`src/rtl/sync_debounce.sv`:
```
// Per-bit debounce with registered rise/fall pulses, placed after the input synchronizer.
// A bit's level flips only after DEB_CYCLES consecutive qualified samples disagree with it.
module sync_debounce #(
    parameter int WIDTH      = 4,
    parameter int DEB_CYCLES = 4
) (
    input  logic             Clk_i,
    input  logic             Rst_ni,
    input  logic             Tick_i,
    input  logic [WIDTH-1:0] Sync_si,
    output logic [WIDTH-1:0] Deb_so,
    output logic [WIDTH-1:0] Rise_so,
    output logic [WIDTH-1:0] Fall_so
);
    localparam int CNT_W = $clog2(DEB_CYCLES + 1);
    localparam logic [CNT_W-1:0] CNT_LAST = CNT_W'(DEB_CYCLES - 1);

    logic [CNT_W-1:0] cnt_q [WIDTH];
    logic [CNT_W-1:0] cnt_d [WIDTH];
    logic [WIDTH-1:0] deb_q, deb_d;
    logic [WIDTH-1:0] rise_q, rise_d;
    logic [WIDTH-1:0] fall_q, fall_d;

    always_comb begin
        deb_d  = deb_q;
        rise_d = '0;
        fall_d = '0;
        for (int i = 0; i < WIDTH; i++) begin
            cnt_d[i] = cnt_q[i];
            if (Tick_i) begin
                // Any agreeing sample throws away the partial count.
                if (Sync_si[i] == deb_q[i]) begin
                    cnt_d[i] = '0;
                end else if (cnt_q[i] == CNT_LAST) begin
                    deb_d[i]  = Sync_si[i];
                    cnt_d[i]  = '0;
                    rise_d[i] = Sync_si[i];
                    fall_d[i] = ~Sync_si[i];
                end else begin
                    cnt_d[i] = cnt_q[i] + CNT_W'(1);
                end
            end
        end
    end

    always_ff @(posedge Clk_i or negedge Rst_ni) begin
        if (!Rst_ni) begin
            for (int i = 0; i < WIDTH; i++) begin
                cnt_q[i] <= '0;
            end
            deb_q  <= '0;
            rise_q <= '0;
            fall_q <= '0;
        end else begin
            for (int i = 0; i < WIDTH; i++) begin
                cnt_q[i] <= cnt_d[i];
            end
            deb_q  <= deb_d;
            rise_q <= rise_d;
            fall_q <= fall_d;
        end
    end

    assign Deb_so  = deb_q;
    assign Rise_so = rise_q;
    assign Fall_so = fall_q;

endmodule

```
`config.mk`:
```
export PLATFORM = ihp-sg13g2
export DESIGN_NAME = sync_debounce
export DESIGN_NICKNAME = d
export VERILOG_FILES = /design/src/rtl/sync_debounce.sv
export SDC_FILE = /design/constraint.sdc
export NUM_CORES = 1
export LEC_CHECK = 0
export ABC_AREA = 0
export BUFFER_PORTS_ARGS = -buffer_cell sg13g2_buf_2
export CAP_MARGIN = 20
export CORE_MARGIN = 20
export CORE_UTILIZATION = 45
export DETAILED_ROUTE_END_ITERATION = 6
export PLACE_DENSITY = 0.75
export SLEW_MARGIN = 20
export SYNTH_ARGS = -nofsm -noshare
export SYNTH_HDL_FRONTEND = slang
export SYNTH_SLANG_ARGS = --single-unit
```
`constraint.sdc`:
```
create_clock -name Clk_i -period 2.16 [get_ports Clk_i]
set_input_delay 0.216 -clock Clk_i [delete_from_list [all_inputs] [get_ports Clk_i]]
set_output_delay 0.216 -clock Clk_i [all_outputs]
set_load 0.02 [all_outputs]
```
==> summary.txt <==
Outcome
  – Status: complete, no violations

Timing
  – Worst clock skew: 0.00714 ns
  – Slew Limit Headroom: 91.7%
  – RSZ-0062 raised after global routing: false
  – Pins Over Slew Limit: 0
  – Max Clock Freq: 1190 MHz
  – Final Hold Vio Count: 0
  – Final setup viols: 0
  – Final worst slack: 1.32 ns
  – Clock period minus worst slack: 0.843 ns
  – Slew @ Worst Pin: 0.208 ns
  – Max-fanout violation count: 0
  – Setup TNS: 0 ns
  – Final Cycle Share: 39.1%
  – Hold_ws: 0.161 ns

Yosys
  – Syn. warnings: 1
  – Cells after Synth: 97
  – Mapped cell area: 1890 µm²
  – Syn Area/Cell: 19.5 µm²
  – Syn_nets: 104
  – Post-synthesis sequential area ratio: 62.2%
  – Register bit total from synthesis: 24
  – Post-synth cell types: 16

Power and ir drop
  – Flop pwr share: 68.0%
  – Sw frac: 23.1%
  – Sw Pwr: 0.277 mW
  – Clock power share: 10.9%
  – Peak supply drop: 2.15 mV
  – Cell Int Power: 0.920 mW
  – Pwr/cell area: 564 nW/µm²
  – Leak Pwr: 123 nW
  – Comb power frac: 21.1%
  – Power Total: 1.20 mW

Critical path
  – RR Endpoint: Deb_so[1]$_DFFE_PN0P_
  – Most frequent CP cell: buf_1
  – CP peak stage delay: 0.17 ns
  – FF-to-FF setup slack: 1.37 ns
  – Crit path cell chain: buf_2 > buf_1 > buf_1 > nand3b_1 > mux2_1
  – CP startpoint kind: primary input
  – R2r startpoint: cnt_q[6]$_DFFE_PN0P_
  – CP required: 2.24 ns
  – Crit path launch: Tick_i
  – CP max-delay cell: buf_1
  – Worst-case reg-to-reg path depth: 3
  – Crit end category: register
  – Max FO, Critical Path: 8
  – Critical path type: primary input to register
  – Arr. time, crit path: 0.93 ns

Die
  – Total die area: 11000 µm²
  – Initial Util: 48.6%
  – Std-Cell Rows: 16
  – Core area: 3890 µm²
  – Die W: 105 µm
  – Tap Cells: 0
  – Io pins: 19
  – DIE HEIGHT: 105 µm

Detailed routing
  – DRC violations left: 0
  – Detailed Routing Iterations Pass 1: 4
  – ANT nets after route: 0
  – DR vias/cell: 5.73
  – Via Count: 710
  – Metal4 wire length: 70 µm
  – Final wirelength: 2740 µm
  – Routed Metal2 length: 1470 µm
  – Metal3 wire len: 1200 µm
  – DR iter-0 viols: 26
  – WL/cell: 22.1 µm

Place
  – Final HPWL DP: 2120 µm
  – Worst slack at placement: 1.12 ns
  – Global placement routability congestion: 0.493
  – I/O Buffers: 18
  – Area after DPL: 2080 µm²

CTS
  – Clk root buf: buf_2
  – CTS tree: done
  – Post-CTS Setup Bufs: 0
  – Clock buffer count from CTS: 5
  – Max clock buf depth: 2
  – CTS H-tree lvls: 2
  – CTS resizes: 0
  – CTS Hold Bufs: 0
  – Clk Latency, worst-skew pair: 0.20 ns
  – # clock sinks: 24
  – Clock Pin Slew Worst Setup and Hold Paths: 0.07 ns

Global routing
  – GR Layer Usage Metal4: 0%
  – All-Layer GR Usage: 3.79%
  – Vias in the first global route: 703
  – Most used routing layer: Metal2
  – Initial antenna violation count: 0
  – Metal2 Resource Use GR: 9.99%
  – Largest net degree at the start of global routing: 9
  – Metal3 Track Usage GR: 5.74%
  – First-pass GRT wire length: 4280 µm
  – Remaining Overflow, GRT: 0

Job
  – # Max-Cap Violations: 0

Min path
  – Worst-case hold path end point: Fall_so[0]$_DFF_PN0_
  – Hold_sp: Sync_si[0]
  – Worst Hold Depth: 2
  – Hold crit path type: primary input to register

Finish
  – Area occupied by multi-input gates: 644 µm²
  – FF/Latch Area: 1180 µm²
  – Commonest non-fill, non-tap cell in the layout: dfrbpq_1
  – Commonest non-fill, non-tap cells in the layout: dfrbpq_1, buf_2, nand2b_1
  – P&R area growth vs syn: 12.4%
  – Share of post-route cells with drive strength above 1: 19.4%
  – Antenna diodes: 0
  – Fin area: 2120 µm²
  – Nets: 133
  – # fillers: 209
[routing by layer]
metal,part of all wire [%],vias up
Metal1,-,395
Metal2,54,301
Metal3,44,14
Metal4,2.6,0
Metal5,0,-
[power by group through the flow]
stage	logic, mW	registers, mW	clock network, mW
after CTS	0.257	0.815	0.135
after global placement	0.243	0.820	0
after floorplan	0.160	0.833	0
final	0.253	0.814	0.130
after detailed placement	0.253	0.827	0
after global routing	0.279	0.827	0.148
[cells in the mapped netlist]
master    number  share of area, %
dfrbpq_1      24                62
nand2b_1      12               5.8
o21ai_1       11               5.3
inv_1          8               2.3
nor3_1         8               3.8
and2_1         6               2.9
nor2b_1        6               2.9
mux2_1         5               4.8
a21oi_1        4               1.9
xnor2_1        4               3.1
nand3b_1       3               2.0
buf_2          2              0.96
a21o_1         1              0.67
inv_2          1              0.38
nand2_1        1              0.38
nand4_1        1              0.58
[state kept, by name, summed over array words and instances, names as in the netlist]
signal,cells
Fall_so,4
cnt_q,12
Rise_so,4
Deb_so,4
[per-stage QoR]
stage,instances,util [%]
2_1_floorplan,97,-
3_3_place_gp,119,53.4
3_5_place_dp,119,53.4
4_1_cts,124,54.6
5_1_grt,124,54.6
6_report,124,54.6
[area by class of cell]
type | count | area share (%)
Clock buffer | 5 | 2.14
Inverter | 9 | 2.39
Multi-Input combinational cell | 62 | 30.3
Sequential cell | 24 | 55.4
Timing Repair Buffer | 24 | 9.74
[logic make-up after synthesis]
family / count (synthesis) / share of synthesized area (%)
AND/OR/NAND/NOR: 37 / 18.3
AO/OA/AOI/OAI: 16 / 7.88
XOR/XNOR: 4 / 3.07
multiplexers: 5 / 4.80
flip-flops: 24 / 62.2
buffers and inverters: 11 / 3.65
[worst max path at each step]
| stage | end | slack (ns) | depth (start not counted) |
|---|---|---|---|
| 6_report | Deb_so[2]$_DFFE_PN0P_ | 1.32 | 5 |
| 3_5_place_dp | Deb_so[0]$_DFFE_PN0P_ | 1.12 | 5 |
| 3_3_place_gp | Deb_so[0]$_DFFE_PN0P_ | 1.15 | 5 |
| 4_1_cts | Deb_so[2]$_DFFE_PN0P_ | 1.33 | 5 |
| 5_1_grt | Fall_so[0]$_DFF_PN0_ | 1.28 | 5 |
| 2_1_floorplan | Deb_so[0]$_DFFE_PN0P_ | 1.48 | 3 |
[worst max-delay path, delay by kind of cell]
kind | cells | cell delay [ns]
buf+inv | 3 | 0.38
mux | 1 | 0.16
simple gates | 1 | 0.17
Note: power is estimated with default switching activity, not from simulation.
